## config.mk

```make
export PLATFORM = asap7
export DESIGN_NAME = fetch_stage
export DESIGN_NICKNAME = d
export VERILOG_FILES = /design/src/rtl/cpu_types_pkg.sv /design/src/rtl/ifid_register.sv /design/src/rtl/fetch_stage.sv
export SDC_FILE = /design/constraint.sdc
export NUM_CORES = 1
export LEC_CHECK = 0
export BUFFER_PORTS_ARGS = -buffer_cell BUFx2_ASAP7_75t_R
export CORE_MARGIN = 1.2
export CORE_UTILIZATION = 53
export CORNER = TC
export DETAILED_ROUTE_END_ITERATION = 8
export GPL_ROUTABILITY_DRIVEN = 0
export HOLD_SLACK_MARGIN = 15.0
export PLACE_DENSITY = 0.88
export SYNTH_ARGS = -nofsm -noshare
export SYNTH_HDL_FRONTEND = slang
export SYNTH_HIERARCHICAL = 1
export SYNTH_MINIMUM_KEEP_SIZE = 0
export SYNTH_SLANG_ARGS = --single-unit
export TNS_END_PERCENT = 20
```

## constraint.sdc

```tcl
# times in ps, capacitances in fF
create_clock -name CLK -period 770 [get_ports CLK]
set_input_delay 231 -clock CLK [delete_from_list [all_inputs] [get_ports CLK]]
set_output_delay 231 -clock CLK [all_outputs]
set_load 2 [all_outputs]
```

## src/rtl/cpu_types_pkg.sv

```systemverilog
// rtl/cpu_types_pkg.sv - shared CPU word, opcode and fetch-state types
package cpu_types_pkg;
  typedef logic [31:0] word_t;
  typedef logic [5:0]  opcode_t;

  localparam opcode_t HALT = 6'b111111;

  typedef enum logic [1:0] {
    RUN    = 2'd0,
    SKID   = 2'd1,
    HALTED = 2'd2
  } fetch_state_t;

  function automatic logic is_halt(input word_t w);
    return w[31:26] == HALT;
  endfunction
endpackage

```

## src/rtl/ifid_register.sv

```systemverilog
// rtl/ifid_register.sv - IF/ID style pipeline entry with load/hold/bubble/flush
module ifid_register
  import cpu_types_pkg::*;
(
  input  logic        CLK,
  input  logic        nRST,
  input  logic        i_load,
  input  logic        i_bubble,
  input  logic        i_flush,
  input  logic [31:0] i_instr,
  input  logic [31:0] i_pc,
  input  logic [31:0] i_pc4,
  output logic        o_valid,
  output logic [31:0] o_instr,
  output logic [31:0] o_pc,
  output logic [31:0] o_pc4
);
  logic  r_valid;
  word_t r_instr;
  word_t r_pc;
  word_t r_pc4;

  // Bubble and flush only drop the valid bit; stale payload is harmless.
  always_ff @(posedge CLK or negedge nRST) begin
    if (!nRST) begin
      r_valid <= 1'b0;
      r_instr <= '0;
      r_pc    <= '0;
      r_pc4   <= '0;
    end else if (i_flush || i_bubble) begin
      r_valid <= 1'b0;
    end else if (i_load) begin
      r_valid <= 1'b1;
      r_instr <= i_instr;
      r_pc    <= i_pc;
      r_pc4   <= i_pc4;
    end
  end

  assign o_valid = r_valid;
  assign o_instr = r_instr;
  assign o_pc    = r_pc;
  assign o_pc4   = r_pc4;
endmodule

```

## src/rtl/fetch_stage.sv

```systemverilog
// rtl/fetch_stage.sv - instruction fetch FSM feeding IF/ID; FETCH_SKID_EN adds a one-entry skid buffer
module fetch_stage
  import cpu_types_pkg::*;
(
  input  logic        CLK,
  input  logic        nRST,
  input  logic [31:0] PC,
  input  logic [31:0] PC4,
  input  logic        ihit,
  input  logic [31:0] iload,
  input  logic        dec_stall,
  input  logic        flush,
  output logic        iREN,
  output logic [31:0] iaddr,
  output logic        pc_stall,
  output logic        ifid_valid,
  output logic [31:0] ifid_instr,
  output logic [31:0] ifid_pc,
  output logic [31:0] ifid_pc4
);
  fetch_state_t r_state;

  logic  w_accept;
  logic  w_capture;
  logic  w_drain;
  logic  w_skid_halt;
  logic  w_ifid_load;
  logic  w_ifid_bubble;
  word_t w_src_instr;
  word_t w_src_pc;
  word_t w_src_pc4;

  assign w_accept = (r_state == RUN) && ihit && !dec_stall && !flush;

`ifdef FETCH_SKID_EN
  logic  w_skid_valid;
  word_t w_skid_instr;
  word_t w_skid_pc;
  word_t w_skid_pc4;

  assign w_capture = (r_state == RUN) && ihit && dec_stall && !flush;
  assign w_drain   = (r_state == SKID) && !dec_stall && !flush;

  ifid_register u_skid (
    .CLK      (CLK),
    .nRST     (nRST),
    .i_load   (w_capture),
    .i_bubble (w_drain),
    .i_flush  (flush),
    .i_instr  (iload),
    .i_pc     (PC),
    .i_pc4    (PC4),
    .o_valid  (w_skid_valid),
    .o_instr  (w_skid_instr),
    .o_pc     (w_skid_pc),
    .o_pc4    (w_skid_pc4)
  );

  assign w_skid_halt = w_skid_valid && is_halt(w_skid_instr);
  assign w_src_instr = w_drain ? w_skid_instr : iload;
  assign w_src_pc    = w_drain ? w_skid_pc    : PC;
  assign w_src_pc4   = w_drain ? w_skid_pc4   : PC4;
`else
  assign w_capture   = 1'b0;
  assign w_drain     = 1'b0;
  assign w_skid_halt = 1'b0;
  assign w_src_instr = iload;
  assign w_src_pc    = PC;
  assign w_src_pc4   = PC4;
`endif

  assign w_ifid_load   = w_accept || w_drain;
  assign w_ifid_bubble = !dec_stall && (((r_state == RUN) && !ihit) || (r_state == HALTED));

  ifid_register u_ifid (
    .CLK      (CLK),
    .nRST     (nRST),
    .i_load   (w_ifid_load),
    .i_bubble (w_ifid_bubble),
    .i_flush  (flush),
    .i_instr  (w_src_instr),
    .i_pc     (w_src_pc),
    .i_pc4    (w_src_pc4),
    .o_valid  (ifid_valid),
    .o_instr  (ifid_instr),
    .o_pc     (ifid_pc),
    .o_pc4    (ifid_pc4)
  );

  always_ff @(posedge CLK or negedge nRST) begin
    if (!nRST) begin
      r_state <= RUN;
    end else if (flush) begin
      r_state <= RUN;
    end else begin
      case (r_state)
        RUN: begin
          if (w_accept && is_halt(iload)) r_state <= HALTED;
          else if (w_capture)             r_state <= SKID;
        end
        SKID: begin
          if (w_drain) r_state <= w_skid_halt ? HALTED : RUN;
        end
        HALTED:  r_state <= HALTED;
        default: r_state <= RUN;
      endcase
    end
  end

  // The PC is released whenever the current word is taken somewhere, or on redirect.
  always_comb begin
    iREN  = (r_state == RUN);
    iaddr = PC;
    if (flush)                 pc_stall = 1'b0;
    else if (r_state != RUN)   pc_stall = 1'b1;
    else                       pc_stall = !(w_accept || w_capture);
  end
endmodule

```

Word level (Yosys, flattened, before mapping)
Cells that the tools add are included.
{"block": "totals", "elab_cells": 35, "reg_bits": 99, "in_bits": 101}
{"block": "op_classes", "n_bitwise": 1, "n_reduce_logical": 17, "n_mux": 7, "n_eq_ne": 5}
{"operator": "$eq 6x6->1 const B", "n": 1}
{"operator": "$logic_and 1x1->1", "n": 6}
{"operator": "$pmux 2 s3", "n": 1}
{"operator": "$logic_not 1->1", "n": 4}
{"operator": "$mux 1", "n": 4}
{"operator": "$mux 2", "n": 2}
{"operator": "$reduce_and 2->1", "n": 2}
{"operator": "$reduce_bool 2->1", "n": 2}
{"operator": "$ne 3x2->1 const B", "n": 1}
{"operator": "$eq 2x1->1 const B", "n": 1}
{"operator": "$eq 2x2->1 const B", "n": 1}
{"operator": "$logic_not 2->1", "n": 1}
{"operator": "$logic_or 1x1->1", "n": 2}
{"operator": "$ne 2x2->1 const B", "n": 1}
{"operator": "$not 1->1", "n": 1}

Depth between registers and ports, before layout
Gate-level depths: netlist of the first run.
{"block": "depth", "ltp_word": 8, "ltp_mapped": 7, "depth_no_buf": 4}

Modules after synthesis
The synthesis of the first run kept the hierarchy.
{"mod": "ifid_register", "instances": 1, "cells_each": 421, "seq_area_each_um2": 36.771, "area_each_um2": 61.630}
{"mod": "fetch_stage", "instances": 1, "cells_each": 44, "seq_area_each_um2": 0.379, "area_each_um2": 3.630}

Worst setup path before layout of the first run
OpenSTA, ideal clock, no wires.
{"block": "synth_path", "kind": "input -> output", "from": "input dec_stall", "to": "output pc_stall", "setup_slack_ps": 263.4, "t_arrival_ps": 275.6, "path_buffers": 0, "cell_stages": 3, "path_cell_list": "INVx2 -> AND3x1 -> NOR2x1"}
{"block": "synth_between", "elab_chain_len": 6}
{"item": "start: declaration", "line": "fetch_stage.sv:11", "rtl": "input logic dec_stall,"}
{"item": "$logic_not 1->1", "line": "fetch_stage.sv:33", "rtl": "assign w_accept = (r_state == RUN) && ihit && !dec_stall && !flush;"}
{"item": "$logic_and 1x1->1 (2 in series)", "line": "fetch_stage.sv:33"}
{"item": "$logic_not 1->1", "line": "fetch_stage.sv:116", "rtl": "else pc_stall = !(w_accept || w_capture);"}
{"item": "$mux 1", "line": "fetch_stage.sv:115", "rtl": "else if (r_state != RUN) pc_stall = 1'b1;"}
{"item": "$mux 1", "line": "fetch_stage.sv:114", "rtl": "if (flush) pc_stall = 1'b0;"}
{"item": "end: declaration", "line": "fetch_stage.sv:15", "rtl": "output logic pc_stall,"}
Every way passes these cells.

Worst setup path in the final report of the first run
Same ends and word-level chain as after synthesis.

==> run summary, run 1 <==
* **core footprint** 119.0 um2
* **Pint** 0.2652 mW
* **least setup slack across all paths after layout** 219.2 ps
* **total number of vias** 5278
* **Critical Path Fanout Max** 2
* **root buffer cell** BUFx4
* **sum of M4 wire segment lengths after detailed routing** 243 um
* **clock edge transition at the registers on the reported setup and hold paths** 30 ps
* **Placed Instances** 814
* **H-tree levels** 3
* **cell area reported after detailed placement** 84.01 um2
* **largest delay contributor family on the critical path** buffers and inverters
* **area overhead of the layout relative to synthesis** 31.61%
* **height of the chip** 13.50 um
* **final critical path time including I/O delays and setup** 550.8 ps
* **Syn Inst Count** 465
* **Final #Nets** 846
* **design area** 85.89 um2
* **fraction of the mapped netlist area in simple logic gates** 14.05%
* **Clock Path Buffers** 2
* **Final Slew Violations** 0
* **clock skew after layout** 3.985 ps
* **CTS hold repair buffers** 0
* **count of endpoints failing setup in the final report** 0
* **horizontal die dimension** 13.50 um
* **Power Dens Cells** 4656 mW/mm2
* **M2 Wirelength** 530 um
* **Starting DRT DRC Count** 149
* **share of synthesized cell area in full adder, half adder and majority cells** 0%
* **number of hold violations in the final report** 0
* **DRT antenna net count** 0
* **post-synth design cell area** 65.26 um2
* **overall die area** 182.1 um2
* **kind of end point of the critical path** primary output
* **final instance count without filler cells** 830
* **remaining design rule violation count** 0
* **standard-cell row count** 40
* **Tightest Hold Check Type** reg2reg
* **share of the yosys chip area belonging to registers** 56.93%
* **switching component of the power** 0.1346 mW
* **M3 routed wirelength** 728 um
* **worst-path cell with the longest stage delay** AND3x1
* **DRT Wirelength** 1.605 mm
* **fill count** 616
* **relative max-transition margin** 32.98%
* **biggest cell delay along the critical path** 27 ps
* **kind of start point of the critical path** primary input
* **IR Drop Worst-Case VDD** 2735 uV
* **cell mode on critical path** BUFx2
* **remaining global-route overflow** 0
* **number of global-route vias before repair** 4916
* **flops & latches, synth** 98
* **max capacitance violation total** 0
* **average wire per standard cell** 1.934 um
* **Initial Utilization** 54.85%
* **FMAX** 1816 MHz
* **Switching Share** 33.66%
* **overall track demand over capacity in global routing** 10.53%
* **post_cts resized** 0
* **pin count of the biggest net entering global routing** 66
* **proportion of power drawn by combinational gates** 34.5%
* **share of the clock period used by the worst path after layout** 71.53%
* **measured slew at the worst slew-check pin** 214.5 ps
* **kind of critical path** in2out
* **Clock Power Share** 22.6%
* **RSZ-0062 raised after global routing** no
* **number of I/O pins** 232
* **Setup TNS Final** 0 ps
* **Crit path buffers/inverters** 3
* **pre-CTS setup slack** 219.7 ps
* **Synthesis Warnings** 33
* **final design utilization** 72.19%
* **clock tree from TritonCTS** built
* **placed wire-length estimate** 1.224 mm
* **crit-path cells** BUFx2 -> INVx2 -> AND3x1 -> NOR2x1 -> BUFx2
* **vias per cell** 6.359
* **quantity of I/O buffers inserted on ports** 231
* **antenna cell count** 0
* **Setup Buffers After CTS** 0
* **synthesized-area fraction occupied by ao, oa, aoi and oai cells** 14.30%
* **worst path arrival time** 320 ps
* **storage element area** 37.15 um2
* **main combinational cell family by area after synthesis** buffers and inverters
* **share of post-route cells with drive strength above 1** 39.87%
* **Initial DRT Pass Iterations** 4
* **Flop pwr share** 42.9%
* **outcome** finished, final reports clean
* **Leak Pwr** 57.22 nW
* **synth unique cells** 20
* **xor/xnor share of the synthesized area** 0%
* **number of sinks on the clock net** 98
* **first-pass GRT wire length** 2.460 mm
* **number of buffers added by the clock tree synthesis step** 9
* **average instance area after synthesis** 0.1403 um2
* **total area of multi-input combinational cells** 18.50 um2
* **data required time at the worst endpoint** 539 ps
* **later-pin clock latency in the skew report** 65 ps
[layout by cell type (no fill, tap or decap), types with 2 or more instances in the layout]
cell,count
BUFx2,230
INVx4,2
INVx5,2
TIEHIx1,98
BUFx3,5
INVx1,99
DFFASRHQNx1,98
AO21x1,56
BUFx4,9
AND3x1,97
AO21x2,40
BUFx10,2
[worst min-delay path, stage by stage, from the launching register on]
cell and delay (ps):
DFFASRHQNx1 56, INVx1 11, AO21x1 21
[power groups by stage]
stage                     Clock (mW)  Sequential (mW)  Combinational, mW
after floorplan                    0            0.174             0.0835
after global placement             0            0.175              0.137
after detailed placement           0            0.175              0.138
after CTS                     0.0911            0.172              0.139
after global routing          0.0957            0.173              0.145
final                         0.0903            0.172              0.138
[final cells by class]
type,count,share of cell area [%]
Clock buffer,12,1.748
Clock inverter,4,0.4414
Inverter,100,5.109
Multi-Input combinational cell,202,21.54
Sequential cell,98,43.25
Tap cell,80,2.716
Tie cell,98,4.991
Timing Repair Buffer,236,20.20
[metal layers]
| layer | part of all wire [%] | GRT usage (%) | vias to the layer above |
|---|---|---|---|
| M4 | 15 | 5.818 | 117 |
| M6 | 0 | 0 | 0 |
| M2 | 33 | 23.01 | 2748 |
| M7 | 0 | 0 | - |
| M5 | 6.4 | 4.591 | 2 |
| M1 | - | - | 1897 |
| M3 | 45 | 19.14 | 514 |
[sequential cells by signal, indices dropped and copies added, names as in the netlist]
name            cells
u_ifid/o_valid      1
u_ifid/o_pc4       32
u_ifid/o_instr     32
r_state             1
u_ifid/o_pc        32
[path summary, 6_finish.rpt]
path                       slack (ps)                  to        startpoint  cells past startpoint
min in group asynchronous         182   u_ifid/o_instr[2]              nRST                      1
min                                69    u_ifid/o_pc4[11]  u_ifid/o_pc4[11]                      2
max reg2reg                       411   u_ifid/o_instr[7]        r_state[1]                      5
min reg2reg                        69    u_ifid/o_pc4[11]  u_ifid/o_pc4[11]                      2
max                               219            pc_stall         dec_stall                      5
max in group asynchronous         454  u_ifid/o_instr[27]              nRST                      2
[metrics by stage]
step | power (mW) | hold slack, ps
floorplan | 0.2576 | 77.09
global placement | 0.3115 | 69.86
detailed placement | 0.3134 | 69.81
CTS | 0.4016 | 68.98
global route | 0.4136 | 71.00
finish | 0.3999 | 68.65
[logic make-up (layout without fill, tap and decap cells)]
kind of cell / after synthesis / in the layout
AOI/OAI and AO/OA: 99 / 99
buffers and inverters: 163 / 352
DFF: 98 / 98
other: 2 / 98
and+or+nand+nor: 103 / 103
[synth_stat cells (all sizes together)]
cell type	instances	share of area (%)
NAND2	1	0.22
AND3	97	13
AOI21	1	0.18
NOR2	2	0.36
AO32	1	0.20
DFFASRHQN	98	57
INV	100	6.7
AND4	2	0.34
OA21	1	0.16
TIEHI	2	0.13
AO21	96	14
BUF	63	7.9
AND2	1	0.13
Power figures use the tool's default switching activity.
==> run 2: changes to the inputs <==
- CORE_UTILIZATION: 53 -> 49
- PLACE_DENSITY: 0.88 -> 0.82
- clock period: 770 -> 573 ps (I/O delays scaled with it)
==> run summary, run 2 (synthesis results as in run 1) <==
* **number of global-route vias before repair** 4990, +1.5%
* **crit-path cells** BUFx2 -> INVx2 -> AND3x1 -> NOR2x1 -> BUFx2
* **number of buffers added by the clock tree synthesis step** 9, unchanged
* **first-pass GRT wire length** 2.461 mm, about the same
* **cell mode on critical path** BUFx2
* **Clock Path Buffers** 2, unchanged
* **CTS hold repair buffers** 0, unchanged
* **H-tree levels** 3, unchanged
* **fill count** 692, +12%
* **number of sinks on the clock net** 98, unchanged
* **height of the chip** 13.94 um, +3.3%
* **largest delay contributor family on the critical path** buffers and inverters
* **max capacitance violation total** 0, unchanged
* **quantity of I/O buffers inserted on ports** 231, unchanged
* **total number of vias** 5270, -0.15%
* **post_cts resized** 0, unchanged
* **most common cell after layout, fill and taps aside** BUFx2
* **biggest cell delay along the critical path** 26 ps, about the same
* **pin count of the biggest net entering global routing** 98, +48%
* **DRT antenna net count** 0, unchanged
* **average wire per standard cell** 1.903 um, -1.6%
* **Power Dens Cells** 6154 mW/mm2, +32%
* **logic depth of the worst path, buffers included** 5, unchanged
* **remaining global-route overflow** 0, unchanged
* **number of hold violations in the final report** 0, unchanged
* **switching component of the power** 0.1845 mW, +37%
* **Reg-to-Reg Start** r_state[1]
* **R2R depth** 5, unchanged
* **share of post-route cells with drive strength above 1** 39.95%, +0.080 points
* **Leak Pwr** 57.18 nW, about the same
* **FMAX** 2316 MHz
* **Setup TNS Final** 0 ps, unchanged
* **relative max-transition margin** 17.74%, -15 points
* **root buffer cell** BUFx4
* **antenna cell count** 0, unchanged
* **reg-to-reg slack, setup** 229 ps, -182 ps
* **Final Slew Violations** 0, unchanged
* **standard-cell row count** 42, +5.0%
* **measured slew at the worst slew-check pin** 263.2 ps, +48.78 ps
* **Final #Nets** 847, +0.12%
* **count of endpoints failing setup in the final report** 0, unchanged
* **DRT Wirelength** 1.589 mm, -1.0%
* **area overhead of the layout relative to synthesis** 32.06%
* **worst-path cell with the longest stage delay** AND3x1
* **source of the critical timing path** dec_stall
* **number of I/O pins** 232, unchanged
* **Crit path buffers/inverters** 3, unchanged
* **Tightest Hold Check Type** reg2reg
* **outcome** finished, final reports clean
* **RSZ-0062 raised after global routing** no
* **leading cell types in the layout, fill and taps excluded** BUFx2, INVx1, DFFASRHQNx1, TIEHIx1, AND3x1
* **kind of critical path** in2out
* **termination of the worst setup path** pc_stall
* **share of the clock period used by the worst path after layout** 75.35%
* **proportion of power drawn by combinational gates** 35.1%, +0.6 points
* **remaining design rule violation count** 0, unchanged
* **worst path arrival time** 260 ps, -60 ps
* **Setup Buffers After CTS** 0, unchanged
* **overall track demand over capacity in global routing** 9.727%, -0.80 points
* **Switching Share** 34.78%, +1.1 points
* **later-pin clock latency in the skew report** 65 ps, about the same
* **Pint** 0.3458 mW, +30%
* **data required time at the worst endpoint** 401 ps, -138 ps
* **Clock Power Share** 21.5%, -1.1 points
* **total area of multi-input combinational cells** 18.50 um2, unchanged
* **storage element area** 37.15 um2, unchanged
* **Initial DRT Pass Iterations** 5, +1
* **final critical path time including I/O delays and setup** 431.8 ps
* **Hold Slack** 68.56 ps, -0.09560 ps
* **kind of start point of the critical path** primary input
* **core footprint** 129.8 um2, +9.1%
* **Flop pwr share** 43.4%, +0.5 points
* **clock skew after layout** 4.248 ps, +0.2638 ps
* **clock edge transition at the registers on the reported setup and hold paths** 28 ps, -2 ps
* **kind of end point of the critical path** primary output
* **clock tree from TritonCTS** built
* **Critical Path Fanout Max** 2, unchanged
* **worst reg2reg path endpoint** u_ifid/o_pc[17]
* **placed wire-length estimate** 1.208 mm, -1.3%
* **IR Drop Worst-Case VDD** 2995 uV, +9.5%
* **overall die area** 194.3 um2, +6.7%
* **Initial Utilization** 50.27%, -4.6 points
* **horizontal die dimension** 13.94 um, +3.3%
* **Starting DRT DRC Count** 207, +39%
* **vias per cell** 6.311, -0.75%
run 2: cell count changes in the layout (fill, tap and decap cells not counted), sizes merged:
cell	before	now
BUF	248	247
CKINVDC	0	1
INV	104	105
run 2: power by group through the flow:
stage | Combinational (mW) | Clock [mW] | Sequential, mW
2_1_floorplan | 0.112 | 0 | 0.234
3_3_place_gp | 0.184 | 0 | 0.235
3_5_place_dp | 0.186 | 0 | 0.236
4_1_cts | 0.187 | 0.115 | 0.230
5_1_grt | 0.195 | 0.121 | 0.232
6_report | 0.186 | 0.114 | 0.230
run 2: worst reg2reg max path, delay by kind of cell, from the launching register on:
kind / cells / stage delay (ps)
flip-flops: 1 / 80
buffers and inverters: 1 / 90
AND/OR/NAND/NOR: 2 / 111
AO/OA/AOI/OAI: 2 / 45
run 2: routing by layer:
metal | global-route usage [%] | wire length [um] | vias to the layer above
M1 | - | - | 1899
M2 | 21.59 | 542 | 2741
M3 | 17.80 | 705 | 524
M4 | 4.885 | 248 | 106
M5 | 4.017 | 92 | 0
M6 | 0 | 0 | 0
M7 | 0 | 0 | -
run 2: through the flow:
stage | total power, mW | instances | area [um2] | utilization [%] | setup WS [ps]
final | 0.5303 | 835 | 86.18 | 66.39 | 141.2
after global routing | 0.5479 | 835 | 86.18 | 66.39 | 137.4
after CTS | 0.5321 | 835 | 86.18 | 66.39 | 141.4
after detailed placement | 0.4215 | 819 | 84.27 | 64.91 | 141.6
after global placement | 0.4192 | 819 | 84.27 | 64.91 | 141.0
after floorplan | 0.3461 | 561 | 69.46 | - | 184.6
run 2: how the worst min path moves through the flow:
stage	from	end	slack, ps	depth (start not counted)
final	u_ifid/o_pc[31]	u_ifid/o_pc[31]	69	2
after global routing	u_ifid/o_pc[10]	u_ifid/o_pc[10]	71	2
after CTS	u_ifid/o_pc[31]	u_ifid/o_pc[31]	69	2
after detailed placement	u_ifid/o_pc[10]	u_ifid/o_pc[10]	70	2
after global placement	u_ifid/o_pc4[31]	u_ifid/o_pc4[31]	70	2
after floorplan	u_ifid/o_instr[27]	u_ifid/o_instr[27]	77	2
run 2: cell type report:
type                       count  share of cell area [%]
tie                           98                   4.974
clock inverter                 6                  0.9136
clock buffer                  10                   1.303
timing repair buffer         237                   20.30
tap                           84                   2.842
multi-input combinational    202                   21.47
sequential                    98                   43.11
inverter                     100                   5.092
